`config.mk`:
```
export PLATFORM = ihp-sg13g2
export DESIGN_NAME = conv_zero_ctrl_flat
export DESIGN_NICKNAME = d
export VERILOG_FILES = /design/src/rtl/conv_zero_ctrl_if.sv /design/src/rtl/conv_zero_ctrl.sv /design/src/flat_wrapper.sv
export SDC_FILE = /design/constraint.sdc
export NUM_CORES = 1
export LEC_CHECK = 0
export BUFFER_PORTS_ARGS = -buffer_cell sg13g2_buf_2
export CAP_MARGIN = 10
export CELL_PAD_IN_SITES_DETAIL_PLACEMENT = 0
export CELL_PAD_IN_SITES_GLOBAL_PLACEMENT = 1
export CORE_UTILIZATION = 47
export CTS_BUF_LIST = sg13g2_buf_8
export CTS_CLUSTER_SIZE = 4
export DETAILED_ROUTE_END_ITERATION = 10
export PLACE_DENSITY_LB_ADDON = 0.1
export REMOVE_ABC_BUFFERS = 1
export SLEW_MARGIN = 20
export SYNTH_ARGS = -nofsm -noshare
export SYNTH_HDL_FRONTEND = slang
export SYNTH_SLANG_ARGS = --single-unit
```
`constraint.sdc`:
```
create_clock -name clk -period 1.9 [get_ports clk]
set_input_delay 0.38 -clock clk [delete_from_list [all_inputs] [get_ports clk]]
set_output_delay 0.38 -clock clk [all_outputs]
set_load 0.02 [all_outputs]
```
`src/rtl/conv_zero_ctrl_if.sv`:
```
// Beat handshake, datapath strobe and output-flag bundle between the zero/ReLU
// sequencer (slave) and its surrounding upstream/downstream logic (master).
interface conv_zero_ctrl_if;
    logic       s_valid;
    logic       s_ready;
    logic       dp_valid;
    logic [7:0] dp_zero;
    logic       credit_ret;
    logic       m_valid;
    logic       m_last_row;
    logic       m_last;

    modport master (
        output s_valid, credit_ret,
        input  s_ready, dp_valid, dp_zero, m_valid, m_last_row, m_last
    );

    modport slave (
        input  s_valid, credit_ret,
        output s_ready, dp_valid, dp_zero, m_valid, m_last_row, m_last
    );
endinterface

```
`src/rtl/conv_zero_ctrl.sv`:
```
// Credit-gated sequencer for the zero-point-add + ReLU stage: admits beats, holds
// the layer zero point and regenerates output-aligned valid/row/frame flags.
module conv_zero_ctrl #(
    parameter int PIPE_LAT     = 2,
    parameter int CREDIT_DEPTH = 16,
    parameter int WIDTH_CNT    = 12
) (
    input  logic                 clk,
    input  logic                 rst,
    input  logic                 start,
    input  logic [7:0]           zero_point_in,
    input  logic [WIDTH_CNT-1:0] col_num,
    input  logic [WIDTH_CNT-1:0] row_num,
    conv_zero_ctrl_if.slave      bus,
    output logic                 busy,
    output logic                 done,
    output logic                 credit_err
);

    localparam int CW = $clog2(CREDIT_DEPTH + 1);

    typedef enum logic [1:0] {IDLE, RUN, FLUSH, DONE} state_t;

    state_t               state_q, state_d;
    logic [WIDTH_CNT-1:0] col_q, row_q, cols_q, rows_q;
    logic [7:0]           zp_q;
    logic [CW-1:0]        credits_q;
    logic                 err_q;
    logic [PIPE_LAT-1:0]  vld_p, row_end_p, frame_end_p;
    logic [PIPE_LAT-1:0]  vld_shift;

    logic have_credit, credits_full, accept, col_last, row_last;
    logic row_end, frame_end, drained, start_ok;

    assign have_credit  = (credits_q != '0);
    assign credits_full = (credits_q == CW'(CREDIT_DEPTH));
    assign accept       = (state_q == RUN) && bus.s_valid && have_credit;
    assign col_last     = (col_q == cols_q - WIDTH_CNT'(1));
    assign row_last     = (row_q == rows_q - WIDTH_CNT'(1));
    assign row_end      = accept && col_last;
    assign frame_end    = row_end && row_last;
    assign start_ok     = (state_q == IDLE) && start;

    // In FLUSH nothing new enters, so the line is empty after this edge once
    // only the output stage (or nothing) still holds a valid beat.
    assign vld_shift = vld_p << 1;
    assign drained   = (vld_shift == '0);

    always_comb begin
        state_d = state_q;
        case (state_q)
            IDLE: begin
                if (start) begin
                    if (col_num == '0 || row_num == '0) state_d = DONE;
                    else                                state_d = RUN;
                end
            end
            RUN:     if (frame_end) state_d = FLUSH;
            FLUSH:   if (drained)   state_d = DONE;
            DONE:    state_d = IDLE;
            default: state_d = IDLE;
        endcase
    end

    assign bus.s_ready    = (state_q == RUN) && have_credit;
    assign bus.dp_valid   = accept;
    assign bus.dp_zero    = zp_q;
    assign bus.m_valid    = vld_p[PIPE_LAT-1];
    assign bus.m_last_row = row_end_p[PIPE_LAT-1];
    assign bus.m_last     = frame_end_p[PIPE_LAT-1];
    assign busy           = (state_q != IDLE);
    assign done           = (state_q == DONE);
    assign credit_err     = err_q;

    always_ff @(posedge clk) begin
        if (rst) state_q <= IDLE;
        else     state_q <= state_d;
    end

    always_ff @(posedge clk) begin
        if (rst) begin
            col_q  <= '0;
            row_q  <= '0;
            cols_q <= '0;
            rows_q <= '0;
            zp_q   <= '0;
        end else if (start_ok) begin
            col_q  <= '0;
            row_q  <= '0;
            cols_q <= col_num;
            rows_q <= row_num;
            zp_q   <= zero_point_in;
        end else if (accept) begin
            if (col_last) begin
                col_q <= '0;
                row_q <= row_q + WIDTH_CNT'(1);
            end else begin
                col_q <= col_q + WIDTH_CNT'(1);
            end
        end
    end

    // Credits mirror free slots in the downstream FIFO and survive across layers.
    always_ff @(posedge clk) begin
        if (rst) begin
            credits_q <= CW'(CREDIT_DEPTH);
            err_q     <= 1'b0;
        end else begin
            case ({accept, bus.credit_ret})
                2'b10: credits_q <= credits_q - CW'(1);
                2'b01: begin
                    if (credits_full) err_q     <= 1'b1;
                    else              credits_q <= credits_q + CW'(1);
                end
                default: credits_q <= credits_q;
            endcase
        end
    end

    // Output-alignment delay lines, PIPE_LAT deep
    always_ff @(posedge clk) begin
        if (rst) begin
            vld_p       <= '0;
            row_end_p   <= '0;
            frame_end_p <= '0;
        end else begin
            for (int i = PIPE_LAT - 1; i > 0; i--) begin
                vld_p[i]       <= vld_p[i-1];
                row_end_p[i]   <= row_end_p[i-1];
                frame_end_p[i] <= frame_end_p[i-1];
            end
            vld_p[0]       <= accept;
            row_end_p[0]   <= row_end;
            frame_end_p[0] <= frame_end;
        end
    end

endmodule
```
`src/flat_wrapper.sv`:
```
// flat-port wrapper written by rule: the top's interface ports become plain ports
module conv_zero_ctrl_flat 
#(
    parameter int PIPE_LAT     = 2,
    parameter int CREDIT_DEPTH = 16,
    parameter int WIDTH_CNT    = 12
)
  (clk, rst, start, zero_point_in, col_num, row_num, busy, done, credit_err, bus_s_valid, bus_credit_ret, bus_s_ready, bus_dp_valid, bus_dp_zero, bus_m_valid, bus_m_last_row, bus_m_last);
  conv_zero_ctrl_if bus_i ();
  input  logic clk;
  input  logic rst;
  input  logic start;
  input  logic [7:0] zero_point_in;
  input  logic [WIDTH_CNT-1:0] col_num;
  input  logic [WIDTH_CNT-1:0] row_num;
  output logic busy;
  output logic done;
  output logic credit_err;
  input wire logic [$bits(bus_i.s_valid)-1:0] bus_s_valid;
  input wire logic [$bits(bus_i.credit_ret)-1:0] bus_credit_ret;
  output wire logic [$bits(bus_i.s_ready)-1:0] bus_s_ready;
  output wire logic [$bits(bus_i.dp_valid)-1:0] bus_dp_valid;
  output wire logic [$bits(bus_i.dp_zero)-1:0] bus_dp_zero;
  output wire logic [$bits(bus_i.m_valid)-1:0] bus_m_valid;
  output wire logic [$bits(bus_i.m_last_row)-1:0] bus_m_last_row;
  output wire logic [$bits(bus_i.m_last)-1:0] bus_m_last;
  assign bus_i.s_valid = bus_s_valid;
  assign bus_i.credit_ret = bus_credit_ret;
  assign bus_s_ready = bus_i.s_ready;
  assign bus_dp_valid = bus_i.dp_valid;
  assign bus_dp_zero = bus_i.dp_zero;
  assign bus_m_valid = bus_i.m_valid;
  assign bus_m_last_row = bus_i.m_last_row;
  assign bus_m_last = bus_i.m_last;
  conv_zero_ctrl #(.PIPE_LAT(PIPE_LAT), .CREDIT_DEPTH(CREDIT_DEPTH), .WIDTH_CNT(WIDTH_CNT)) u_core (.clk(clk), .rst(rst), .start(start), .zero_point_in(zero_point_in), .col_num(col_num), .row_num(row_num), .bus(bus_i), .busy(busy), .done(done), .credit_err(credit_err));
endmodule
```
==> results of run 1 <==
-- power by group --
group / total [uW] / internal, uW / switching [uW]
Combinational: 326 / 141 / 185
Sequential: 2110 / 2070 / 38.6
Clock: 1080 / 666 / 413
Total: 3510 / 2870 / 637
-- cell usage after synthesis --
library cell	n
nand2_2	2
nor4_1	13
buf_8	4
a21o_2	1
buf_2	2
or3_1	7
o21ai_1	19
a21o_1	2
nor3_1	9
tiehi	1
a22oi_1	7
a21oi_1	43
or3_2	1
and4_1	3
nor3_2	1
nand2b_1	6
nand2_1	80
buf_4	3
xor2_1	15
and2_1	10
or2_1	7
nor2_1	44
or4_1	4
a221oi_1	1
nor4_2	4
nand3b_1	2
nand4_1	9
buf_1	22
a21oi_2	2
and3_1	2
or2_2	2
xnor2_1	22
nor2b_1	10
mux2_1	10
inv_1	18
nand3_1	14
dfrbpq_1	70
inv_4	1
-- worst max-delay path by stage --
stage / to / slack (ps) / startpoint
final: u_core.row_q[3]$_SDFFE_PP0P_ / 160 / u_core.cols_q[0]$_SDFFE_PP0P_
after floorplan: u_core.row_q[11]$_SDFFE_PP0P_ / 320 / u_core.cols_q[0]$_SDFFE_PP0P_
after global placement: u_core.row_q[1]$_SDFFE_PP0P_ / 160 / u_core.cols_q[0]$_SDFFE_PP0P_
after global routing: u_core.row_q[1]$_SDFFE_PP0P_ / 3 / u_core.cols_q[0]$_SDFFE_PP0P_
after detailed placement: u_core.row_q[3]$_SDFFE_PP0P_ / 110 / u_core.cols_q[0]$_SDFFE_PP0P_
after CTS: u_core.row_q[3]$_SDFFE_PP0P_ / 90 / u_core.cols_q[0]$_SDFFE_PP0P_
-- state kept, by name (all words and copies together), names as in the netlist --
signal	count
u_core.col_q	12
u_core.cols_q	12
u_core.row_q	12
u_core.rows_q	12
u_core.bus.dp_zero	8
u_core.credits_q	5
u_core.frame_end_p	2
u_core.row_end_p	2
u_core.state_q	2
u_core.vld_p	2
u_core.credit_err	1
-- metrics by stage --
step / instance area (um2) / std cells / hold WS, ps
after global routing: 8662 / 617 / 271.3
final: 8662 / 617 / 258.4
after floorplan: 7537 / 511 / 243.2
after detailed placement: 8170 / 585 / 253.6
after CTS: 8626 / 612 / 262.0
after global placement: 8170 / 585 / 248.8
-- kinds of logic after synthesis --
kind of cell,Yosys count
other cells,1
mux,10
xor+xnor,37
simple gates,230
buf+inv,50
compound gates,75
flops,70
-- final cells by class --
cell class / instances / area, um2
Fill cell: 843 / 6434
Multi-Input combinational cell: 352 / 3491
Sequential cell: 70 / 3429
Inverter: 19 / 108.9
Tie cell: 70 / 508.0
Clock inverter: 10 / 54.43
Timing Repair Buffer: 79 / 669.5
Clock buffer: 17 / 401.0
-- layer usage --
layer | vias to the layer above | part of all wire, % | GRT usage, %
Metal1 | 1858 | - | -
Metal2 | 1434 | 53 | 17.25
Metal3 | 42 | 45 | 11.44
Metal4 | 0 | 1.8 | 0.07055
Metal5 | - | 0 | 0
-- what timing repair did --
| item | CTS | global route |
|---|---|---|
| setup endpoints to repair | 0 | 3 |
| endpoints found under the hold margin | 0 | 0 |
| setup buffers | 0 | 5 |
==> summary.txt, run 1 <==
Clocking
  • CTS H-tree lvls: 4
  • CTS Buf Count: 17
  • Reg clk slew, reported paths: 30 ps
  • Root buf cell: buf_8
  • Post-CTS Hold Buffers: 0
  • # resized after CTS: 0
  • Clk sinks: 70
  • Clock insertion delay at the later pin of the skew report: 220 ps
  • CTS tree: built
  • CTS Buffer Depth: 2

Layout
  • Antenna cells: 0
  • Area grow syn2layout: 17.82%
  • Share of cells above drive strength 1: 13.61%
  • Most common cell after layout, fill and taps aside: nand2_1
  • Fin nets: 646
  • Most frequent cells in the layout: 80 x nand2_1, 70 x dfrbpq_1, 70 x tiehi
  • Fin util: 57.38%

Placement
  • GPL Wtd Cong: 0.5389
  • I/O Buffers: 52
  • DP Worst Slack: 109.8 ps
  • Detailed placement HPWL: 10.03 mm

Power and ir drop
  • PD cells: 405.3 mW/mm2
  • Worst vdd ir: 9.819 mV
  • Leakage: 0.4359 uW
  • Power Total: 3511 uW

Worst setup path
  • CP endpoint kind: flip-flop
  • CP Buf/Inv Count: 1
  • CP top delay family: simple AND/OR/NAND/NOR gates
  • R2R Path End: u_core.row_q[3]$_SDFFE_PP0P_
  • Slowest cell delay on critical path: 300 ps
  • Critical Path Fanout Max: 8
  • WS Path Type: flip-flop to flip-flop
  • Critical path depth: 8
  • RR Startpoint: u_core.cols_q[0]$_SDFFE_PP0P_
  • R2R Setup Slk: 160 ps
  • Critical path cell sequence: nor4_2 -> nand3_1 -> mux2_1 -> a22oi_1 -> or4_1 -> buf_1 -> or3_1 -> a21oi_1
  • Crit path launch type: flip-flop
  • Worst Path Arrival: 1830 ps
  • Reg2Reg Depth: 8
  • Critical Path RT: 1990 ps
  • Slowest-stage cell, CP: or4_1

Synthesis
  • #FFs+latches synth: 70
  • Warnings from Yosys: 1
  • Post-synth cell types: 38
  • Syn Area/Cell: 15.54 um2
  • Post-synthesis cell area: 0.007352 mm2
  • Area share of the largest cell type after synthesis: 46.65%
  • Post-Synthesis Cells: 473
  • Simple-Gate Fraction of Synth Area: 27.89%
  • Synth top area cells: dfrbpq_1 47%, nand2_1 7.9%, a21oi_1 5.3%
  • Largest family of logic cells by synthesized area: simple AND/OR/NAND/NOR gates
  • Complex-gate fraction of the synthesized area: 9.819%
  • Synth area leader: dfrbpq_1
  • Xor/xnor cell area share of the yosys netlist: 7.305%
  • Sequential-to-total area share from yosys stat: 46.65%
  • Post-synthesis mux area share: 2.468%

Timing
  • Maximum clock frequency: 575.3 MHz
  • Final WS setup: 161.8 ps
  • Max-fanout violation count: 1
  • Final period utilization: 91.49%
  • Final hold violation count: 0
  • Worst-Margin Slew: 284.1 ps
  • Final min period: 1738 ps
  • Max-slew violations: 0
  • Slew headroom: 88.67%
  • Setup TNS after final layout: 0 ps
  • Final setup fails: 0
  • RSZ-0062 raised after global routing: false
  • Final setup skew: 3.539 ps

Run status
  • Status: finished with violations
  • Failing checks: max-fanout violations

Worst hold path
  • Worst hold path depth: 1
  • HP Class: flip-flop to flip-flop
  • Hold_sp: u_core.row_end_p[0]$_SDFF_PP0_
  • WHS Endpoint: u_core.row_end_p[1]$_SDFF_PP0_

Floorplanning
  • # Taps: 0
  • Boundary Pins: 53
  • Die Y: 160.1 um
  • Die area: 0.02562 mm2
  • Die width: 160.1 um
  • Initial Utilization: 48.70%
  • FP Rows: 32
  • Core ar.: 0.01510 mm2

Global routing
  • GRT overflow: 0
  • Largest net degree at the start of global routing: 17
  • Initial antenna violation count: 0
  • Gr usage total: 7.023%
  • Number of global-route vias before repair: 3522
  • First-pass GRT wire length: 20.94 mm

Route
  • Via/cell ratio: 5.404
  • Final ANT Viol Nets: 0
  • Metal3 wire len: 5.695 mm
  • WL Metal4: 224 um
  • Metal2 WL: 6.706 mm
  • Drt pass-1 iters: 4
  • DR DRC count: 0
  • Initial DRC Count: 194
  • Total Wirelength: 12.63 mm
  • Per-cell routed wire length: 20.46 um
  • Vias: 3334

Run
  • MaxCap Viol Count: 0
No activity file was read; power rests on OpenSTA's default activity.
==> run 2: changes to the inputs <==
Settings changed: ABC_AREA set to 1, CORE_UTILIZATION 47 to 46.
==> run 2 against run 1 <==
  * The run still ends with max-fanout violations unresolved
  * Non-clock buffer count is 5 higher
  * Setup slack worse by 8.1 ps
  * Critical path type unchanged
  * Clock skew hardly changed
  * Critical endpoint is now u_core.row_q[7]$_SDFFE_PP0P_
  * Register-to-register slack hardly changed
==> summary.txt, run 2 <==
Route
  • WL Metal4: 181 um
  • Metal3 wire len: 5.958 mm
  • Total Wirelength: 12.55 mm
  • Highest metal used: Metal4
  • Via/cell ratio: 5.129
  • Final ANT Viol Nets: 0
  • Vias: 3431
  • Per-cell routed wire length: 18.77 um
  • Initial DRC Count: 180
  • Drt pass-1 iters: 4
  • DR DRC count: 0
  • Metal2 WL: 6.414 mm

Timing
  • Slew headroom: 86.31%
  • Final min period: 1746 ps
  • Final setup skew: 3.996 ps
  • Worst-Margin Slew: 343.4 ps
  • Setup TNS after final layout: 0 ps
  • Final period utilization: 91.91%
  • Max-slew violations: 0
  • Max-fanout violation count: 1
  • RSZ-0062 raised after global routing: false
  • Final setup fails: 0
  • Maximum clock frequency: 572.6 MHz
  • Final hold violation count: 0
  • Final hold slack: 268.7 ps

Global routing
  • First-pass GRT wire length: 20.76 mm
  • Initial antenna violation count: 0
  • Largest net degree at the start of global routing: 17
  • Number of global-route vias before repair: 3586
  • GRT overflow: 0
  • Gr usage total: 6.927%

Layout
  • Share of cells above drive strength 1: 15.84%
  • Fin nets: 698
  • Most common cell after layout, fill and taps aside: inv_1
  • Antenna cells: 0
  • Multi-input logic area: 0.003175 mm2
  • Final instance area: 0.008767 mm2
  • Most frequent cells in the layout: 79 x inv_1, 70 x nand2_1, 70 x tiehi
  • FF/Latch Area: 0.003433 mm2
  • Fin util: 58.30%
  • Area grow syn2layout: 21.99%
  • Layout fillers: 848

Synthesis
  • Most common cell in the synthesized netlist: nand2_1
  • Area share of the largest cell type after synthesis: 47.72%
  • Post-Synthesis Cells: 504
  • Syn Area/Cell: 14.26 um2
  • Top_reg_cell synth: dfrbpq_1
  • Warnings from Yosys: 1
  • Post-synthesis cell area: 0.007187 mm2
  • Post-synth cell types: 29
  • #FFs+latches synth: 70
  • Top cells by count, synth: 71 x nand2_1, 70 x dfrbpq_1, 69 x inv_1
  • Sequential-to-total area share from yosys stat: 47.72%
  • Synth area leader: dfrbpq_1
  • Synth top area cells: dfrbpq_1 48%, a21oi_1 7.7%, nand2_1 7.2%

Clocking
  • Clock insertion delay at the later pin of the skew report: 220 ps
  • CTS Buf Count: 17
  • Reg clk slew, reported paths: 30 ps
  • Root buf cell: buf_8
  • CTS tree: built
  • CTS H-tree lvls: 4
  • CTS Buffer Depth: 2
  • Clk sinks: 70

Power and ir drop
  • Internal power: 3191 uW
  • Sequential share of power: 54.7%
  • Gate power share: 19.3%
  • Leakage: 0.4269 uW
  • Psw: 976.0 uW
  • Worst vdd ir: 10.27 mV
  • PD cells: 475.3 mW/mm2
  • Switching Fraction: 23.42%
  • Clk pwr share: 26.0%

Worst setup path
  • Critical path depth: 15
  • Critical Path Fanout Max: 5
  • CP top delay family: simple AND/OR/NAND/NOR gates
  • WS Path Type: flip-flop to flip-flop
  • Worst path most repeated cell: nand3_1
  • Slowest-stage cell, CP: dfrbpq_2
  • Critical path cell sequence: nor2_2 -> nand4_1 -> buf_2 -> nor3_2 -> buf_2 -> nand3_1 -> nand2_1 -> nor2_1 -> nor2_1 -> nand3_1 -> nor2b_1 -> nand3_1 -> inv_2 -> nand2_1 -> a21oi_1
  • Worst Path Arrival: 1840 ps
  • Reg2Reg Depth: 15
  • CP Buf/Inv Count: 3
  • Slowest cell delay on critical path: 200 ps
  • Crit path launch type: flip-flop
  • Critical Path RT: 1990 ps
  • CP endpoint kind: flip-flop

Floorplanning
  • Die area: 0.02560 mm2
  • Initial Utilization: 47.79%
  • Boundary Pins: 53
  • # Taps: 0
  • Die Y: 160.0 um
  • FP Rows: 32
  • Die width: 160.0 um
  • Core ar.: 0.01504 mm2

Placement
  • Cell Area, Placed: 0.008261 mm2
  • I/O Buffers: 52
  • GPL Wtd Cong: 0.5157
  • Detailed placement HPWL: 10.23 mm

Worst hold path
  • HP Class: flip-flop to flip-flop
  • Worst hold path depth: 1

Run status
  • Status: finished with violations
  • Failing checks: max-fanout violations

Run
  • MaxCap Viol Count: 0
[run 2: repair_timing]
item	4_1_cts	5_1_grt
endpoints found under the setup margin	0	16
hold buffers	0	0
setup buffers	0	4
gates resized for setup	0	6
[run 2: cell families after synthesis]
logic type / share of synthesized area, %
and+or+nand+nor: 24.19
buffers and inverters: 8.205
DFF: 47.72
xor gates and xnor gates: 6.261
AOI/OAI and AO/OA: 13.53
other: 0.1010
[run 2: routing by layer]
layer	vias up	GRT usage [%]
Metal1	1944	-
Metal2	1455	16.47
Metal3	32	11.76
Metal4	0	0
Metal5	-	0
[run 2: power groups by stage]
stage / Combinational, uW / Clock (uW) / Sequential [uW]
floorplan: 548 / 0 / 2300
global placement: 771 / 0 / 2290
detailed placement: 784 / 0 / 2300
CTS: 788 / 1110 / 2280
global route: 914 / 1170 / 2290
finish: 804 / 1080 / 2280
[run 2: worst paths after layout]
check / from / to / slack (ps)
worst min register to register: u_core.row_end_p[0]$_SDFF_PP0_ / u_core.row_end_p[1]$_SDFF_PP0_ / 270
worst max register to register: u_core.cols_q[1]$_SDFFE_PP0P_ / u_core.row_q[7]$_SDFFE_PP0P_ / 150
worst min-delay path: u_core.row_end_p[0]$_SDFF_PP0_ / u_core.row_end_p[1]$_SDFF_PP0_ / 270
worst max-delay path: u_core.cols_q[1]$_SDFFE_PP0P_ / u_core.row_q[7]$_SDFFE_PP0P_ / 150
[run 2: metrics by stage]
stage          cells  power, uW  setup slack, ps
6_report         669       4167            153.7
5_1_grt          669       4380            4.331
4_1_cts          665       4178            108.7
3_5_place_dp     638       3082            132.9
3_3_place_gp     638       3065            131.3
2_1_floorplan    558       2843           -225.3
[run 2: layout make-up]
| cell class | instances | share of cell area, % |
|---|---|---|
| sequential | 70 | 39.16 |
| multi-input combinational | 341 | 36.22 |
| timing repair buffer | 84 | 8.402 |
| tie | 70 | 5.795 |
| inverter | 77 | 5.236 |
| clock buffer | 17 | 4.574 |
| clock inverter | 10 | 0.6209 |
[run 2: worst register-to-register path, stage delays in order (launching register included)]
cell	delay, ps
dfrbpq_2	200
nor2_2	90
nand4_1	90
buf_2	130
nor3_2	110
buf_2	110
nand3_1	110
nand2_1	60
nor2_1	50
nor2_1	60
nand3_1	90
nor2b_1	90
nand3_1	180
inv_2	100
nand2_1	70
a21oi_1	80
==> run 3: changes to the inputs <==
Settings changed: BUFFER_PORTS_ARGS -buffer_cell sg13g2_buf_2 to -buffer_cell sg13g2_buf_1.
Clock period 1.9 ns to 1.99 ns, I/O delays scaled along.
==> run 3 against run 2 <==
  * The run still ends with max-fanout violations unresolved
  * Clock power decreased by 5%
  * Highest routed layer unchanged
  * Critical path depth unchanged
  * Sequential share of layout area increased by 0.27 points
  * Cell area decreased by 0.68%
  * Final cell count increased by 0.60%
  * Total power decreased by 4.8%
  * Utilization decreased by 0.40 points
  * Setup slack got worse by 7.6 ps
  * Register-to-register slack about the same
  * Count of clock-buffer cells in the layout unchanged
==> summary.txt, run 3 (synthesis gave the netlist of run 2 again) <==
Run status
  • Status: finished with violations
  • Failing checks: max-fanout violations

Layout
  • Share of cells above drive strength 1: 7.875%
  • FF/Latch Area: 0.003433 mm2
  • Most common cell after layout, fill and taps aside: buf_1
  • Final instance area: 0.008707 mm2
  • Most frequent cells in the layout: 84 x buf_1, 79 x inv_1, 70 x tiehi
  • Area grow syn2layout: 21.16%
  • Multi-input logic area: 0.003186 mm2
  • Layout fillers: 870
  • Finished Layout Cells: 673
  • Fin nets: 702
  • Antenna cells: 0

Floorplanning
  • Core ar.: 0.01504 mm2
  • FP Rows: 32
  • Die area: 0.02560 mm2
  • # Taps: 0
  • Initial Utilization: 47.79%
  • Die Y: 160.0 um
  • Boundary Pins: 53
  • Die width: 160.0 um

Worst setup path
  • Slowest cell delay on critical path: 270 ps
  • Worst path most repeated cell: nand2_1
  • Slowest-stage cell, CP: nand4_1
  • Worst Path Arrival: 1940 ps
  • Critical Path Fanout Max: 8
  • CP endpoint kind: flip-flop
  • Critical Path RT: 2090 ps
  • Critical path cell sequence: nor2_2 -> nand4_1 -> nor3_2 -> buf_2 -> nand4_1 -> nand2_1 -> nand2_1 -> nand2_1 -> nand3_1 -> nor2_2 -> buf_8 -> nand2_1 -> nand2_1 -> nand2_1 -> a21oi_2
  • WS Path Type: flip-flop to flip-flop
  • Crit path launch type: flip-flop

Global routing
  • Initial antenna violation count: 0
  • Number of global-route vias before repair: 3736
  • GRT overflow: 0
  • First-pass GRT wire length: 21.62 mm
  • Largest net degree at the start of global routing: 17
  • Gr usage total: 7.227%

Placement
  • Detailed placement HPWL: 10.45 mm
  • I/O Buffers: 52
  • Cell Area, Placed: 0.008139 mm2
  • Placed insts: 637
  • DP Worst Slack: 93.15 ps
  • GPL Wtd Cong: 0.5204

Clocking
  • Reg clk slew, reported paths: 30 ps
  • CTS Buf Count: 17
  • Clock insertion delay at the later pin of the skew report: 220 ps
  • Clk sinks: 70
  • Root buf cell: buf_8
  • CTS H-tree lvls: 4
  • CTS tree: built
  • CTS Buffer Depth: 2

Route
  • Metal2 WL: 6.822 mm
  • WL Metal4: 108 um
  • Per-cell routed wire length: 19.20 um
  • Via/cell ratio: 5.190
  • Initial DRC Count: 126
  • Metal3 wire len: 5.991 mm
  • DR DRC count: 0
  • Final ANT Viol Nets: 0
  • Total Wirelength: 12.92 mm
  • Drt pass-1 iters: 4
  • Vias: 3493

Power and ir drop
  • Worst vdd ir: 10.66 mV
  • Power Total: 3969 uW
  • Leakage: 0.4250 uW
  • PD cells: 455.8 mW/mm2

Worst hold path
  • HP Class: flip-flop to flip-flop

Timing
  • Final setup skew: 4.037 ps
  • Worst-Margin Slew: 307.6 ps
  • Max-fanout violation count: 1
  • Final period utilization: 92.66%
  • Final hold slack: 271.2 ps
  • Slew headroom: 87.73%
  • Final hold violation count: 0
  • Max-slew violations: 0
  • Maximum clock frequency: 542.3 MHz
  • Final WS setup: 146.0 ps
  • Final min period: 1844 ps
  • Final setup fails: 0

Run
  • MaxCap Viol Count: 0
[run 3: changes by cell type in the layout (fill, tap and decap cells not counted)]
| cell | change |
|---|---|
| nor3_1 | -1 |
| nor3_2 | +1 |
| buf_2 | -55 |
| nand2_2 | +1 |
| buf_1 | +59 |
| nand2_1 | -1 |
[run 3: final timing paths]
kind                                                  startpoint                                to  slack, ps  cells after the start
worst max register to register     u_core.cols_q[1]$_SDFFE_PP0P_    u_core.state_q[1]$_SDFFE_PP0P_        150                     15
worst max-delay path               u_core.cols_q[1]$_SDFFE_PP0P_    u_core.state_q[1]$_SDFFE_PP0P_        150                     15
worst min register to register  u_core.frame_end_p[0]$_SDFF_PP0_  u_core.frame_end_p[1]$_SDFF_PP0_        270                      1
worst min-delay path            u_core.frame_end_p[0]$_SDFF_PP0_  u_core.frame_end_p[1]$_SDFF_PP0_        270                      1
[run 3: critical path, delay by kind of cell, from the launching register on]
family | cells | cell delay [ps]
buf+inv | 2 | 240
compound gates | 1 | 60
flops | 1 | 190
simple gates | 12 | 1220
[run 3: per-stage QoR]
step | TNS [ps] | utilization (%)
after floorplan | -2254 | -
final | 0 | 57.90
after detailed placement | 0 | 54.13
after global routing | -443.9 | 57.90
after global placement | 0 | 54.13
after CTS | 0 | 57.15
[run 3: per-layer routing]
metal | share of wire (%) | global-route usage [%] | vias up
Metal1 | - | - | 1956
Metal2 | 53 | 17.28 | 1508
Metal3 | 46 | 12.19 | 29
Metal4 | 0.84 | 0 | 0
Metal5 | 0 | 0 | -
[run 3: layout make-up]
class                      count  area share (%)
tie                           70           5.835
clock buffer                  17           4.605
sequential                    70           39.42
timing repair buffer          88           7.647
inverter                      77           5.272
clock inverter                10          0.6251
multi-input combinational    341           36.59
[run 3: repair_timing]
action | 4_1_cts | 5_1_grt
gates resized for setup | 0 | 8
hold buffers | 0 | 0
endpoints found under the setup margin | 0 | 20
endpoints found under the hold margin | 0 | 0
setup buffers | 0 | 9
[run 3: power breakdown]
part	switching (uW)	internal (uW)
registers	76.8	2100
clock network	395	635
logic	468	292
